File: src/rtl/pdp8ltc08q_pkg.sv
`default_nettype none
// ============================================================================
// Module   : pdp8ltc08q_pkg
// Purpose  : Shared constants and types for the queued TC08 DECtape interface:
//            ARM register indices, status bit positions, the ID constant and
//            the 15-bit command queue entry {B[05:03], A[11:00]}.
// Revision : 1.0 - initial release
// ============================================================================
package pdp8ltc08q_pkg;

  // ARM-side register indices
  localparam logic [1:0] c_reg_id   = 2'd0;
  localparam logic [1:0] c_reg_stat = 2'd1;
  localparam logic [1:0] c_reg_fifo = 2'd2;
  localparam logic [1:0] c_reg_set  = 2'd3;

  // Status bit positions (bit 0 is the LSB)
  localparam int c_bit_go   = 7;   // A: GO
  localparam int c_bit_ie   = 2;   // A: interrupt enable
  localparam int c_bit_err  = 11;  // B: error flag
  localparam int c_bit_tim  = 8;   // B: timing error
  localparam int c_bit_done = 0;   // B: DECtape flag (done)

  localparam logic [15:0] c_id_code = 16'h5443;

  // Queue entry: unit select B[05:03] above a copy of status A
  typedef logic [14:0] qentry_t;

endpackage
`default_nettype wire

File: src/rtl/pdp8ltc08qfifo.sv
`default_nettype none
// ============================================================================
// Module   : pdp8ltc08qfifo
// Purpose  : Synchronous command FIFO of QDEPTH (power of two) entries.
//            A push while full is accepted only if a pop happens in the same
//            cycle; a pop while empty is ignored.
// Ports    : clk_i, rst_i (sync, active-high), clear_i (sync flush),
//            push_i/data_i, pop_i, head_o (oldest entry), count_o,
//            full_o, empty_o.
// Revision : 1.0 - initial release
// ============================================================================
module pdp8ltc08qfifo
  import pdp8ltc08q_pkg::*;
#(
  parameter int QDEPTH = 4
) (
  input  logic                         clk_i,
  input  logic                         rst_i,
  input  logic                         clear_i,
  input  logic                         push_i,
  input  logic                         pop_i,
  input  qentry_t                      data_i,
  output qentry_t                      head_o,
  output logic [$clog2(QDEPTH+1)-1:0]  count_o,
  output logic                         full_o,
  output logic                         empty_o
);

  localparam int c_pw = $clog2(QDEPTH);
  localparam int c_cw = $clog2(QDEPTH+1);

  qentry_t           mem_q [QDEPTH];
  logic [c_pw-1:0]   rd_q, wr_q;
  logic [c_cw-1:0]   cnt_q;
  logic              w_push_ok, w_pop_ok;

  assign full_o    = (cnt_q == c_cw'(QDEPTH));
  assign empty_o   = (cnt_q == '0);
  assign w_pop_ok  = pop_i & ~empty_o;
  // When full, the slot being written is the one being popped this cycle.
  assign w_push_ok = push_i & (~full_o | w_pop_ok);
  assign head_o    = mem_q[rd_q];
  assign count_o   = cnt_q;

  always_ff @(posedge clk_i) begin
    if (w_push_ok) begin
      mem_q[wr_q] <= data_i;
    end
  end

  // Pointers wrap naturally because QDEPTH is a power of two.
  always_ff @(posedge clk_i) begin
    if (rst_i || clear_i) begin
      rd_q  <= '0;
      wr_q  <= '0;
      cnt_q <= '0;
    end else begin
      if (w_push_ok) wr_q <= wr_q + c_pw'(1);
      if (w_pop_ok)  rd_q <= rd_q + c_pw'(1);
      case ({w_push_ok, w_pop_ok})
        2'b10:   cnt_q <= cnt_q + c_cw'(1);
        2'b01:   cnt_q <= cnt_q - c_cw'(1);
        default: cnt_q <= cnt_q;
      endcase
    end
  end

endmodule
`default_nettype wire

File: src/rtl/pdp8ltc08q.sv
`default_nettype none
// ============================================================================
// Module   : pdp8ltc08q
// Purpose  : Queued TC08 DECtape interface. Decodes the status-A (DEVA) and
//            status-B (DEVB) IOT groups, holds status registers A and B and
//            queues every GO command as {B[05:03], A} for the ARM emulator.
//            ARM register 3 writes are set-only so they cannot undo CPU
//            updates made in the same cycle.
// Ports    : CLOCK, RESET (sync, full reset), BINIT (clears all but enable),
//            CSTEP (IOP step qualifier), arm* (ARM register bus, read data
//            combinational), iopstart/iopstop, ioopcode, cputodev (AC),
//            devtocpu, AC_CLEAR, IO_SKIP (registered), INT_RQST (comb).
// Options  : `PDP8LTC08Q_STATS_EN adds GO / overflow counters on register 3.
// Revision : 1.0 - initial release
// ============================================================================
module pdp8ltc08q
  import pdp8ltc08q_pkg::*;
#(
  parameter logic [5:0]  DEVA    = 6'o76,
  parameter logic [5:0]  DEVB    = 6'o77,
  parameter int          QDEPTH  = 4,
  parameter logic [11:0] VERSION = 12'h003
) (
  input  logic        CLOCK,
  input  logic        RESET,
  input  logic        BINIT,
  input  logic        CSTEP,
  input  logic        armwrite,
  input  logic [1:0]  armraddr,
  input  logic [1:0]  armwaddr,
  input  logic [31:0] armwdata,
  output logic [31:0] armrdata,
  input  logic        iopstart,
  input  logic        iopstop,
  input  logic [11:0] ioopcode,
  input  logic [11:0] cputodev,
  output logic [11:0] devtocpu,
  output logic        AC_CLEAR,
  output logic        IO_SKIP,
  output logic        INT_RQST
);

  localparam int c_cw = $clog2(QDEPTH+1);

  logic        enable_q, enable_d;
  logic [11:0] a_q, a_d;
  logic [11:0] b_q, b_d;
  logic [11:0] dtc_q, dtc_d;
  logic        acclr_q, acclr_d;
  logic        skip_q, skip_d;

  logic            w_wr1, w_wr2, w_wr3, w_pop, w_iop, w_stop;
  logic            w_deva, w_devb;
  logic            w_push, w_ovf;
  logic [11:0]     w_new_a;
  qentry_t         w_head;
  logic [c_cw-1:0] w_count;
  logic            w_full, w_empty;
  logic [31:0]     w_stats;
  logic            w_unused_bits;

  assign w_wr1  = armwrite && (armwaddr == c_reg_stat);
  assign w_wr2  = armwrite && (armwaddr == c_reg_fifo);
  assign w_wr3  = armwrite && (armwaddr == c_reg_set);
  assign w_pop  = w_wr2 & armwdata[31];
  // A register-1 write owns A, B and enable this cycle, so the IOP is lost.
  assign w_iop  = CSTEP & iopstart & enable_q & ~w_wr1;
  assign w_stop = CSTEP & iopstop & ~iopstart;
  assign w_deva = (ioopcode[11:9] == 3'o6) && (ioopcode[8:3] == DEVA);
  assign w_devb = (ioopcode[11:9] == 3'o6) && (ioopcode[8:3] == DEVB);

  assign w_unused_bits = ^{armwdata[30:28], armwdata[15:12]};

  always_comb begin
    enable_d = enable_q;
    a_d      = a_q;
    b_d      = b_q;
    dtc_d    = dtc_q;
    acclr_d  = acclr_q;
    skip_d   = skip_q;
    w_push   = 1'b0;
    w_ovf    = 1'b0;
    w_new_a  = (ioopcode[1] ? 12'o0000 : a_q) ^ (cputodev & 12'o7774);

    if (w_wr1) begin
      enable_d = armwdata[31];
      b_d      = armwdata[27:16];
      a_d      = armwdata[11:0];
    end

    if (w_iop) begin
      if (w_deva) begin
        if (ioopcode[0]) dtc_d = a_q;
        if (ioopcode[2]) begin
          a_d     = w_new_a;
          acclr_d = 1'b1;
          if (!cputodev[0]) b_d[c_bit_done] = 1'b0;
          if (!cputodev[1]) b_d[11:8]       = 4'b0000;
          if (w_new_a[c_bit_go]) begin
            // Full queue only accepts the push if the ARM pops this cycle.
            if (w_full && !w_pop) w_ovf  = 1'b1;
            else                  w_push = 1'b1;
          end
        end else if (ioopcode[1]) begin
          a_d = 12'o0000;
        end
      end else if (w_devb) begin
        if (ioopcode[2]) begin
          b_d[5:3] = cputodev[5:3];
          acclr_d  = 1'b1;
        end
        if (ioopcode[1]) dtc_d  = b_q;
        if (ioopcode[0]) skip_d = b_q[c_bit_err] | b_q[c_bit_done];
      end
    end else if (w_stop) begin
      dtc_d   = 12'o0000;
      acclr_d = 1'b0;
      skip_d  = 1'b0;
    end

    // Timing error is raised after the AC-driven clears so it stays visible.
    if (w_ovf) b_d[c_bit_tim] = 1'b1;

    // Set-only ARM update applied last so it beats a same-cycle IOP clear;
    // the unit-select field B[05:03] is never touched by this path.
    if (w_wr3) begin
      b_d[11:6] = b_d[11:6] | armwdata[11:6];
      b_d[2:0]  = b_d[2:0]  | armwdata[2:0];
    end
  end

  always_ff @(posedge CLOCK) begin
    if (RESET) begin
      enable_q <= 1'b0;
      a_q      <= '0;
      b_q      <= '0;
      dtc_q    <= '0;
      acclr_q  <= 1'b0;
      skip_q   <= 1'b0;
    end else if (BINIT) begin
      a_q      <= '0;
      b_q      <= '0;
      dtc_q    <= '0;
      acclr_q  <= 1'b0;
      skip_q   <= 1'b0;
    end else begin
      enable_q <= enable_d;
      a_q      <= a_d;
      b_q      <= b_d;
      dtc_q    <= dtc_d;
      acclr_q  <= acclr_d;
      skip_q   <= skip_d;
    end
  end

  pdp8ltc08qfifo #(
    .QDEPTH (QDEPTH)
  ) u_fifo (
    .clk_i   (CLOCK),
    .rst_i   (RESET),
    .clear_i (BINIT),
    .push_i  (w_push),
    .pop_i   (w_pop),
    .data_i  ({b_q[5:3], w_new_a}),
    .head_o  (w_head),
    .count_o (w_count),
    .full_o  (w_full),
    .empty_o (w_empty)
  );

`ifdef PDP8LTC08Q_STATS_EN
  logic [15:0] gocnt_q;
  logic [11:0] ovfcnt_q;

  always_ff @(posedge CLOCK) begin
    if (RESET || BINIT || (w_wr3 && armwdata[31])) begin
      gocnt_q  <= '0;
      ovfcnt_q <= '0;
    end else begin
      if (w_push) gocnt_q <= gocnt_q + 16'd1;
      if (w_ovf && (ovfcnt_q != 12'hFFF)) ovfcnt_q <= ovfcnt_q + 12'd1;
    end
  end

  assign w_stats = {gocnt_q, 4'b0000, ovfcnt_q};
`else
  assign w_stats = 32'h0000_0000;
`endif

  always_comb begin
    armrdata = 32'h0000_0000;
    case (armraddr)
      c_reg_id:   armrdata = {c_id_code, 4'd1, VERSION};
      c_reg_stat: armrdata = {enable_q, 3'b000, b_q, ~w_empty, 3'b000, a_q};
      c_reg_fifo: armrdata = {~w_empty, 3'b000, 4'(w_count), 9'b0, w_head};
      c_reg_set:  armrdata = w_stats;
      default:    armrdata = 32'h0000_0000;
    endcase
  end

  assign devtocpu = dtc_q;
  assign AC_CLEAR = acclr_q;
  assign IO_SKIP  = skip_q;
  assign INT_RQST = (b_q[c_bit_err] | b_q[c_bit_done]) & a_q[c_bit_ie];

endmodule
`default_nettype wire

File: config.mk
export PLATFORM = ihp-sg13g2
export DESIGN_NAME = pdp8ltc08q
export DESIGN_NICKNAME = d
export VERILOG_FILES = /design/src/rtl/pdp8ltc08q_pkg.sv /design/src/rtl/pdp8ltc08qfifo.sv /design/src/rtl/pdp8ltc08q.sv
export SDC_FILE = /design/constraint.sdc
export NUM_CORES = 1
export LEC_CHECK = 0
export BUFFER_PORTS_ARGS = -buffer_cell sg13g2_buf_2
export CAP_MARGIN = 20
export CORE_MARGIN = 20
export CORE_UTILIZATION = 45
export CTS_CLUSTER_SIZE = 5
export DETAILED_ROUTE_END_ITERATION = 8
export GPL_TIMING_DRIVEN = 0
export PLACE_DENSITY_LB_ADDON = 0.2
export RECOVER_POWER = 25
export SYNTH_ARGS = -nofsm -noshare
export SYNTH_HDL_FRONTEND = slang
export SYNTH_SLANG_ARGS = --single-unit
export TNS_END_PERCENT = 10
File: constraint.sdc
create_clock -name CLOCK -period 3.34 [get_ports CLOCK]
set_input_delay 0.334 -clock CLOCK [delete_from_list [all_inputs] [get_ports CLOCK]]
set_output_delay 0.334 -clock CLOCK [all_outputs]
set_load 0.1 [all_outputs]
==> results of run 1 <==
metrics by stage:
stage / area [um^2] / hold slack (ns) / cells / utilization, % / power [W]
final: 13200 / 0.165 / 848 / 58.6 / 0.00301
after global routing: 13200 / 0.146 / 848 / 58.6 / 0.00309
after CTS: 13300 / 0.151 / 848 / 59.0 / 0.00302
after detailed placement: 12500 / 0.278 / 827 / 55.5 / 0.00193
after global placement: 12300 / 0.272 / 795 / 54.5 / 0.00192
after floorplan: 11300 / 0.262 / 692 / - / 0.00187
power breakdown:
part | total [W] | internal (W) | switching [W]
Clock | 0.00110 | 0.000721 | 0.000379
Combinational | 0.000153 | 0.0000493 | 0.000104
Sequential | 0.00176 | 0.00176 | 0.00000352
Total | 0.00301 | 0.00253 | 0.000487
synth_stat cells, drive strengths merged (9+ instances only):
cell type and count:
nand2 28, nor3 9, dfrbpq 108, mux4 15, mux2 52, buf 54
nor2b 18, nor2 62, xnor2 12, nand2b 9, nand3 18, inv 40
a21oi 44, a22oi 33, and2 13, o21ai 36
worst paths after layout:
kind / endpoint / startpoint / slack (ns) / cells past startpoint
max: u_fifo.mem_q[1][13] / armwaddr[1] / 0.88 / 14
min: enable_q / RESET / 0.16 / 2
max reg2reg: u_fifo.mem_q[3][13] / a_q[7] / 1.11 / 8
min reg2reg: u_fifo.mem_q[3][10] / u_fifo.mem_q[3][10] / 0.28 / 2
worst register-to-register path: stages, from the launching register on:
cell and delay, ns:
dfrbpq_1 0.28, nor2b_1 0.16, mux2_1 0.21, nor4_1 0.51
nand4_1 0.21, buf_1 0.25, buf_16 0.14, buf_1 0.18
mux2_1 0.17
per-layer routing:
metal   wire length, um  part of all wire [%]
Metal2            12400                    48
Metal3            12700                    50
Metal4              442                   1.7
Metal5               20                 0.078
registers in the layout, indices dropped and copies added, names as in the netlist, named ones only:
name            count
IO_SKIP             1
b_q                12
devtocpu           12
u_fifo.count_o      3
u_fifo.mem_q       60
u_fifo.wr_q         2
a_q                12
AC_CLEAR            1
enable_q            1
u_fifo.rd_q         2
area by class of cell:
class	count	area [um^2]
Sequential cell	108	5290
Buffer	54	544
Inverter	40	218
Multi-Input combinational cell	381	4460
Clock inverter	4	21.8
Clock buffer	17	749
Timing Repair Buffer	135	1120
Fill cell	1226	9310
Tie cell	109	791
cells by family after synthesis:
family | after synthesis | synth area share [%]
compound gates | 115 | 10.5
simple gates | 186 | 15.7
buf+inv | 94 | 7.29
xor+xnor | 13 | 1.79
other cells | 2 | 0.138
flops | 108 | 50.1
mux | 67 | 14.4
==> flow_summary.yaml, run 1 <==
critical_path:
  crit_type: "input port to flip-flop"
  crit_top_cell: "buf_1"
  crit_path_end_kind: "flip-flop"
  cpPeakStageDelay_ns: 0.26
  worstPathRequired_ns: 3.52
  worstPathArrival_ns: 2.64
  path_cells: "buf_1 > nand3b_1 > dlygate4sd2_1 > buf_1 > nand4_1 > dlygate4sd2_1 > buf_1 > or4_1 > buf_4 > nor4_2 > buf_2 > buf_8 > buf_1 > mux2_1"
  start_kind: "input port"
  cp_slowest_cell: "buf_1"
  crit_fanout: 8
  worst-path-buf-inv: 9
  cpLargestDelayFamily: "buffers and inverters"
floorplanning:
  die_h_um: 193
  core_area_mm2: 0.0225
  io_pins: 114
  row_count: 39
  nWellTaps: 0
  dieArea_mm2: 0.0373
  start_util_pct: 46.9
  die_w_um: 193
cells_and_area:
  n_antenna_cell: 0
  nNetsFinal: 913
  synthToLayoutAreaGrowth_pct: 25.0
  final_cell_mix: "dfrbpq_1 (108), tiehi (108), buf_1 (92)"
  drive_gt1_share_pct: 14.3
timing:
  setup_viol: 0
  relSlewSlack_pct: 76.6
  drv_fanout: 1
  skew_ns: 0.00379
  setup-tns-final_ns: 0
  slew_viol_final: 0
  hold_viol_final: 0
  rsz0062_at_grt: "false"
  worst_slew_pin_slew_ns: 0.588
  worst_slack_ns: 0.881
  period_minus_slack_ns: 2.46
  clock.fmax_mhz: 407
  post-route-period-util_pct: 73.6
logic_synthesis:
  synth.largest_area_cell: "dfrbpq_1"
  ys_ff_latch: 108
  synth_flop_cell: "dfrbpq_1"
  syn_area_mm2: 0.0106
  syn_area_per_cell_um2: 18.0
  synthTopCellsByArea: "dfrbpq_1 (50%), mux2_1 (8.3%), mux4_1 (5.4%)"
  syn_inst: 585
  yosys_warnings: 1
  synth-seq-area-share_pct: 50.1
  synth_top_cell_area_share_pct: 50.1
  synth_cell_type_count: 36
route:
  antenna_left: 0
  vias_per_cell: 5.74
  wl_mm: 25.5
  num_vias: 4866
  first_pass_iters: 4
  wl_per_cell_um: 30.1
  drtIter0Drc: 193
  drc: 0
power_and_ir_drop:
  irDropWorstVdd_mv: 7.45
  p_leak_nw: 649
  power_density_mw_per_mm2: 229
clock_network:
  cts_hold_buf: 0
  clk_pin_slew_worst_paths_ns: 0.03
  cts_sinks: 108
  clkLatencyLatePin_ns: 0.30
  cts_inserted_buffers: 17
  cts_tree: "built"
  h-tree-depth: 4
  cts_resized: 0
  root_buffer: "buf_8"
  clock_path_buffers: 2
  postCtsSetupRepairBufs: 0
global_routing:
  gr-usage-metal4_pct: 0.121
  grt.busiest_layer: "Metal2"
  grt_antenna_before_repair: 0
  grt_pass1_wl_mm: 37.9
  grt.metal2_usage_pct: 20.8
  grt_max_degree: 17
  grt_pass1_vias: 5183
  grt.overflow.total: 0
  groute.usage.overall_pct: 9.35
  grt_use_metal3_pct: 16.8
placed_design:
  place_ws_ns: 0.847
  io_buffers: 103
  gp_congestion: 0.586
  hpwl_mm: 20.7
outcome:
  violations: "max-fanout violations"
  status: "complete, but fails checks"
flow_run:
  maxCapViolCount: 0
worst_hold_path:
  hp-class: "input port to flip-flop"
Power figures use the tool's default switching activity.
==> run 2: changes to the inputs <==
Clock period 3.34 ns to 2.5 ns, I/O delays scaled along.
==> run 2 against run 1 <==
Effect of this change: the run still ends with max-fanout violations unresolved; clock power rose by 34%; critical path depth fell by 7; combinational power rose by 33%; global-route usage did not move; clock skew barely moved; largest power group unchanged.
==> flow_summary.yaml, run 2 (synthesis gave the netlist of run 1 again) <==
power_and_ir_drop:
  sw_frac_of_total_pct: 16.1
  p_seq_share_pct: 58.5
  total_power_w: 0.00402
  p_leak_nw: 649
  combinationalPowerShare_pct: 5.1
  p_clk_share_pct: 36.5
  irDropWorstVdd_mv: 9.86
  p_int_w: 0.00338
  power_density_mw_per_mm2: 305
  netSwitchingPower_w: 0.000647
worst_hold_path:
  hold_path_depth: 2
  hp-class: "input port to flip-flop"
cells_and_area:
  nNetsFinal: 913
  final_cell_mix: "dfrbpq_1 (108), tiehi (108), buf_1 (92)"
  n_antenna_cell: 0
  largest-register: "u_fifo.mem_q"
  drive_gt1_share_pct: 14.4
  synthToLayoutAreaGrowth_pct: 25.1
  largest_reg_flops: 60
  fin_area_mm2: 0.0132
  instances_no_fill: 848
  utilization_pct: 58.7
timing:
  post-route-period-util_pct: 92.0
  worst_slew_pin_slew_ns: 0.614
  period_minus_slack_ns: 2.30
  clock.fmax_mhz: 435
  drv_fanout: 1
  setup_viol: 0
  hold_viol_final: 0
  skew_ns: 0.00400
  slew_viol_final: 0
  setup-tns-final_ns: 0
  relSlewSlack_pct: 75.5
  rsz0062_at_grt: "false"
global_routing:
  grt_pass1_vias: 5183
  grt.overflow.total: 0
  groute.usage.overall_pct: 9.35
  grt_antenna_before_repair: 0
  grt_max_degree: 17
  grt_pass1_wl_mm: 37.9
clock_network:
  cts_hold_buf: 0
  postCtsSetupRepairBufs: 0
  clkLatencyLatePin_ns: 0.30
  cts_tree: "built"
  cts_sinks: 108
  cts_inserted_buffers: 17
  clk_pin_slew_worst_paths_ns: 0.03
  cts_resized: 0
  root_buffer: "buf_8"
  h-tree-depth: 4
  clock_path_buffers: 2
critical_path:
  crit_fanout: 8
  start_kind: "flip-flop"
  reg2regPathDepth: 8
  crit_type: "flip-flop to output pin"
  crit_path_end_kind: "output pin"
  worstPathRequired_ns: 2.25
  worstPathArrival_ns: 2.05
floorplanning:
  nWellTaps: 0
  die_w_um: 193
  dieArea_mm2: 0.0373
  core_area_mm2: 0.0225
  io_pins: 114
  die_h_um: 193
  row_count: 39
  start_util_pct: 46.9
placed_design:
  place_inst: 827
  gp_congestion: 0.586
  hpwl_mm: 20.7
  placed_area_mm2: 0.0125
  io_buffers: 103
route:
  vias_per_cell: 5.74
  num_vias: 4864
  drc: 0
  wl_per_cell_um: 30.1
  antenna_left: 0
  drtIter0Drc: 197
  first_pass_iters: 4
  wl_mm: 25.5
outcome:
  violations: "max-fanout violations"
  status: "complete, but fails checks"
flow_run:
  maxCapViolCount: 0
==> run 2: cell types whose count changed in the layout (fill, tap and decap cells not counted) <==
cell / previous run / this run
buf_4: 5 / 7
dlygate4sd2_1: 2 / 1
buf_2: 86 / 85
==> run 2: power by group through the flow <==
stage                     Sequential, W  Combinational [W]  Clock, W
final                           0.00235           0.000204   0.00147
after global routing            0.00235           0.000222   0.00155
after CTS                       0.00235           0.000203   0.00149
after detailed placement        0.00237           0.000202         0
after global placement          0.00237           0.000193         0
after floorplan                 0.00237           0.000123         0
==> run 2: worst paths after layout <==
check                             end                start  slack [ns]
setup / recovery          armrdata[7]            flip-flop        0.20
hold / removal               enable_q                RESET        0.08
setup reg to reg  u_fifo.mem_q[3][13]               a_q[7]        0.36
hold reg to reg   u_fifo.mem_q[3][10]  u_fifo.mem_q[3][10]        0.28
==> run 2: metrics by stage <==
stage / worst slack [ns] / hold slack (ns)
floorplan: 0.746 / 0.262
global placement: 0.584 / 0.272
CTS: 0.178 / 0.0672
finish: 0.201 / 0.0835
detailed placement: 0.0905 / 0.278
global route: 0.0962 / 0.0616
==> run 2: worst max-delay path, cell delays in order (launching register included) <==
cell,delay [ns]
dfrbpq_1,0.17
buf_1,0.26
buf_1,0.21
buf_1,0.41
mux4_1,0.34
a22oi_1,0.10
inv_1,0.06
buf_2,0.19
==> run 2: layout make-up <==
cell class                 instances  area [um^2]
timing repair buffer             135         1120
clock inverter                     4         21.8
clock buffer                      17          749
multi-input combinational        381         4460
buffer                            54          552
inverter                          40          218
tie                              109          791
sequential                       108         5290
fill                            1226         9300
==> run 2: metal layers <==
layer / GRT usage (%) / routed length [um] / vias up
Metal1: - / - / 2538
Metal2: 20.8 / 12200 / 2231
Metal3: 16.8 / 12600 / 92
Metal4: 0.121 / 623 / 3
Metal5: 0 / 67 / -
==> run 3: changes to the inputs <==
Settings changed: CORE_ASPECT_RATIO from default to 1.2, CORE_UTILIZATION 45 to 35.
==> run 3 against run 2 <==
Effect of this change: the run still ends with max-fanout violations unresolved; cell area fell by 0.15%; global-route usage shrank 1.2 points; die area grew 23%; routed wire length is 8.0% higher; first-iteration DRC count rose by 40%; count of clock-buffer cells in the layout is the same; combinational power grew 2%; largest cell class unchanged; highest routed layer is now Metal4.
==> flow_summary.yaml, run 3 (synthesis gave the netlist of run 1 again) <==
outcome:
  status: "complete, but fails checks"
  violations: "max-fanout violations"
route:
  drtIter0Drc: 276
  wl_metal2_mm: 15.4
  wl_mm: 27.5
  metal3_length_mm: 11.4
  vias_per_cell: 5.92
  antenna_left: 0
  num_vias: 5018
  wl_metal4_um: 743
  first_pass_iters: 5
  drc: 0
  wl_per_cell_um: 32.5
global_routing:
  grt_use_metal3_pct: 11.7
  gr-usage-metal4_pct: 0.218
  grt_max_degree: 17
  grt_pass1_vias: 5111
  grt_antenna_before_repair: 0
  grt.metal2_usage_pct: 22.0
  grt.busiest_layer: "Metal2"
  grt.overflow.total: 0
  groute.usage.overall_pct: 8.16
  grt_pass1_wl_mm: 39.7
worst_hold_path:
  hold_path_end: "enable_q"
  hold_path_depth: 2
  hp-class: "input port to flip-flop"
  min-delay-start: "RESET"
cells_and_area:
  n_antenna_cell: 0
  largest_reg_flops: 60
  nNetsFinal: 913
  final_cell_mix: "dfrbpq_1 (108), tiehi (108), buf_1 (94)"
  synthToLayoutAreaGrowth_pct: 24.9
  largest-register: "u_fifo.mem_q"
  drive_gt1_share_pct: 14.3
critical_path:
  cp_slowest_cell: "buf_1"
  r2r-end: "u_fifo.mem_q[3][13]"
  worstPathArrival_ns: 2.50
  worstPathRequired_ns: 2.68
  reg2regPathDepth: 8
  cpLargestDelayFamily: "buffers and inverters"
  start_kind: "input port"
  cpPeakStageDelay_ns: 0.28
  worst-path-buf-inv: 9
  rrSetupSlack_ns: 0.32
  crit_path_start: "armwaddr[1]"
  crit_path_end_kind: "flip-flop"
  crit_fanout: 8
  r2r-start: "a_q[7]"
  crit_top_cell: "buf_1"
  crit_type: "input port to flip-flop"
  path_cells: "buf_1 > nand3b_1 > buf_1 > buf_1 > nand4_1 > buf_4 > buf_1 > or4_1 > buf_1 > nor4_2 > buf_2 > buf_8 > buf_1 > mux2_1"
floorplanning:
  nWellTaps: 0
  io_pins: 114
  core_area_mm2: 0.0292
  row_count: 49
  dieArea_mm2: 0.0457
  die_h_um: 230
  start_util_pct: 36.1
  die_w_um: 199
placed_design:
  io_buffers: 103
  hpwl_mm: 22.3
  gp_congestion: 0.521
clock_network:
  cts_tree: "built"
  clock_path_buffers: 2
  cts_hold_buf: 0
  postCtsSetupRepairBufs: 0
  h-tree-depth: 4
  clkLatencyLatePin_ns: 0.30
  cts_inserted_buffers: 17
  root_buffer: "buf_8"
  clk_pin_slew_worst_paths_ns: 0.03
  cts_sinks: 108
power_and_ir_drop:
  irDropWorstVdd_mv: 11.9
  total_power_w: 0.00403
  p_leak_nw: 1060
  power_density_mw_per_mm2: 306
timing:
  hold_viol_final: 0
  skew_ns: 0.00237
  setup-tns-final_ns: 0
  setup_viol: 0
  slew_viol_final: 0
  relSlewSlack_pct: 76.6
  clock.fmax_mhz: 432
  drv_fanout: 1
  rsz0062_at_grt: "false"
  period_minus_slack_ns: 2.32
  post-route-period-util_pct: 92.6
  worst_slew_pin_slew_ns: 0.588
flow_run:
  maxCapViolCount: 0
[run 3: worst max-delay path by stage]
stage / cells past startpoint / slack (ns) / endpoint
floorplan: 3 / 0.75 / armrdata[30]
global route: 14 / 0.11 / u_fifo.mem_q[1][13]
detailed placement: 14 / 0.05 / u_fifo.mem_q[1][13]
CTS: 7 / 0.06 / armrdata[7]
global placement: 6 / 0.50 / armrdata[7]
finish: 14 / 0.18 / u_fifo.mem_q[1][13]
[run 3: cell type report]
class / count / area, um^2
sequential: 108 / 5290
buffer: 54 / 530
clock buffer: 17 / 749
multi-input combinational: 381 / 4460
fill: 1800 / 16100
clock inverter: 4 / 21.8
timing repair buffer: 135 / 1120
tie: 109 / 791
inverter: 40 / 218
[run 3: layer usage]
| layer | share of wire, % | vias up |
|---|---|---|
| Metal5 | 0 | - |
| Metal4 | 2.7 | 0 |
| Metal3 | 41 | 120 |
| Metal2 | 56 | 2361 |
| Metal1 | - | 2537 |
[run 3: report_power, final]
group,internal (W),switching [W]
clock,0.000964,0.000507
combinational,0.0000657,0.000142
sequential,0.00235,0.00000527
[run 3: stage by stage]
stage / area (um^2) / setup WS, ns / utilization (%) / hold WS (ns) / std cells
detailed placement: 12500 / 0.0477 / 42.7 / 0.278 / 827
global route: 13200 / 0.109 / 45.1 / 0.0761 / 848
global placement: 12300 / 0.497 / 41.9 / 0.272 / 795
finish: 13200 / 0.184 / 45.1 / 0.0786 / 848
floorplan: 11300 / 0.746 / - / 0.262 / 692
CTS: 13300 / 0.0578 / 45.4 / 0.0681 / 848
[run 3: worst register-to-register path, stage by stage, from the launching register on]
cell,delay [ns]
dfrbpq_1,0.23
nor2b_1,0.15
mux2_1,0.21
nor4_1,0.51
nand4_1,0.21
buf_1,0.26
buf_16,0.14
buf_1,0.18
mux2_1,0.18
[run 3: what timing repair did]
item,CTS,global route
hold endpoints to repair,0,0
endpoints found under the setup margin,0,2
gates resized for setup,0,1
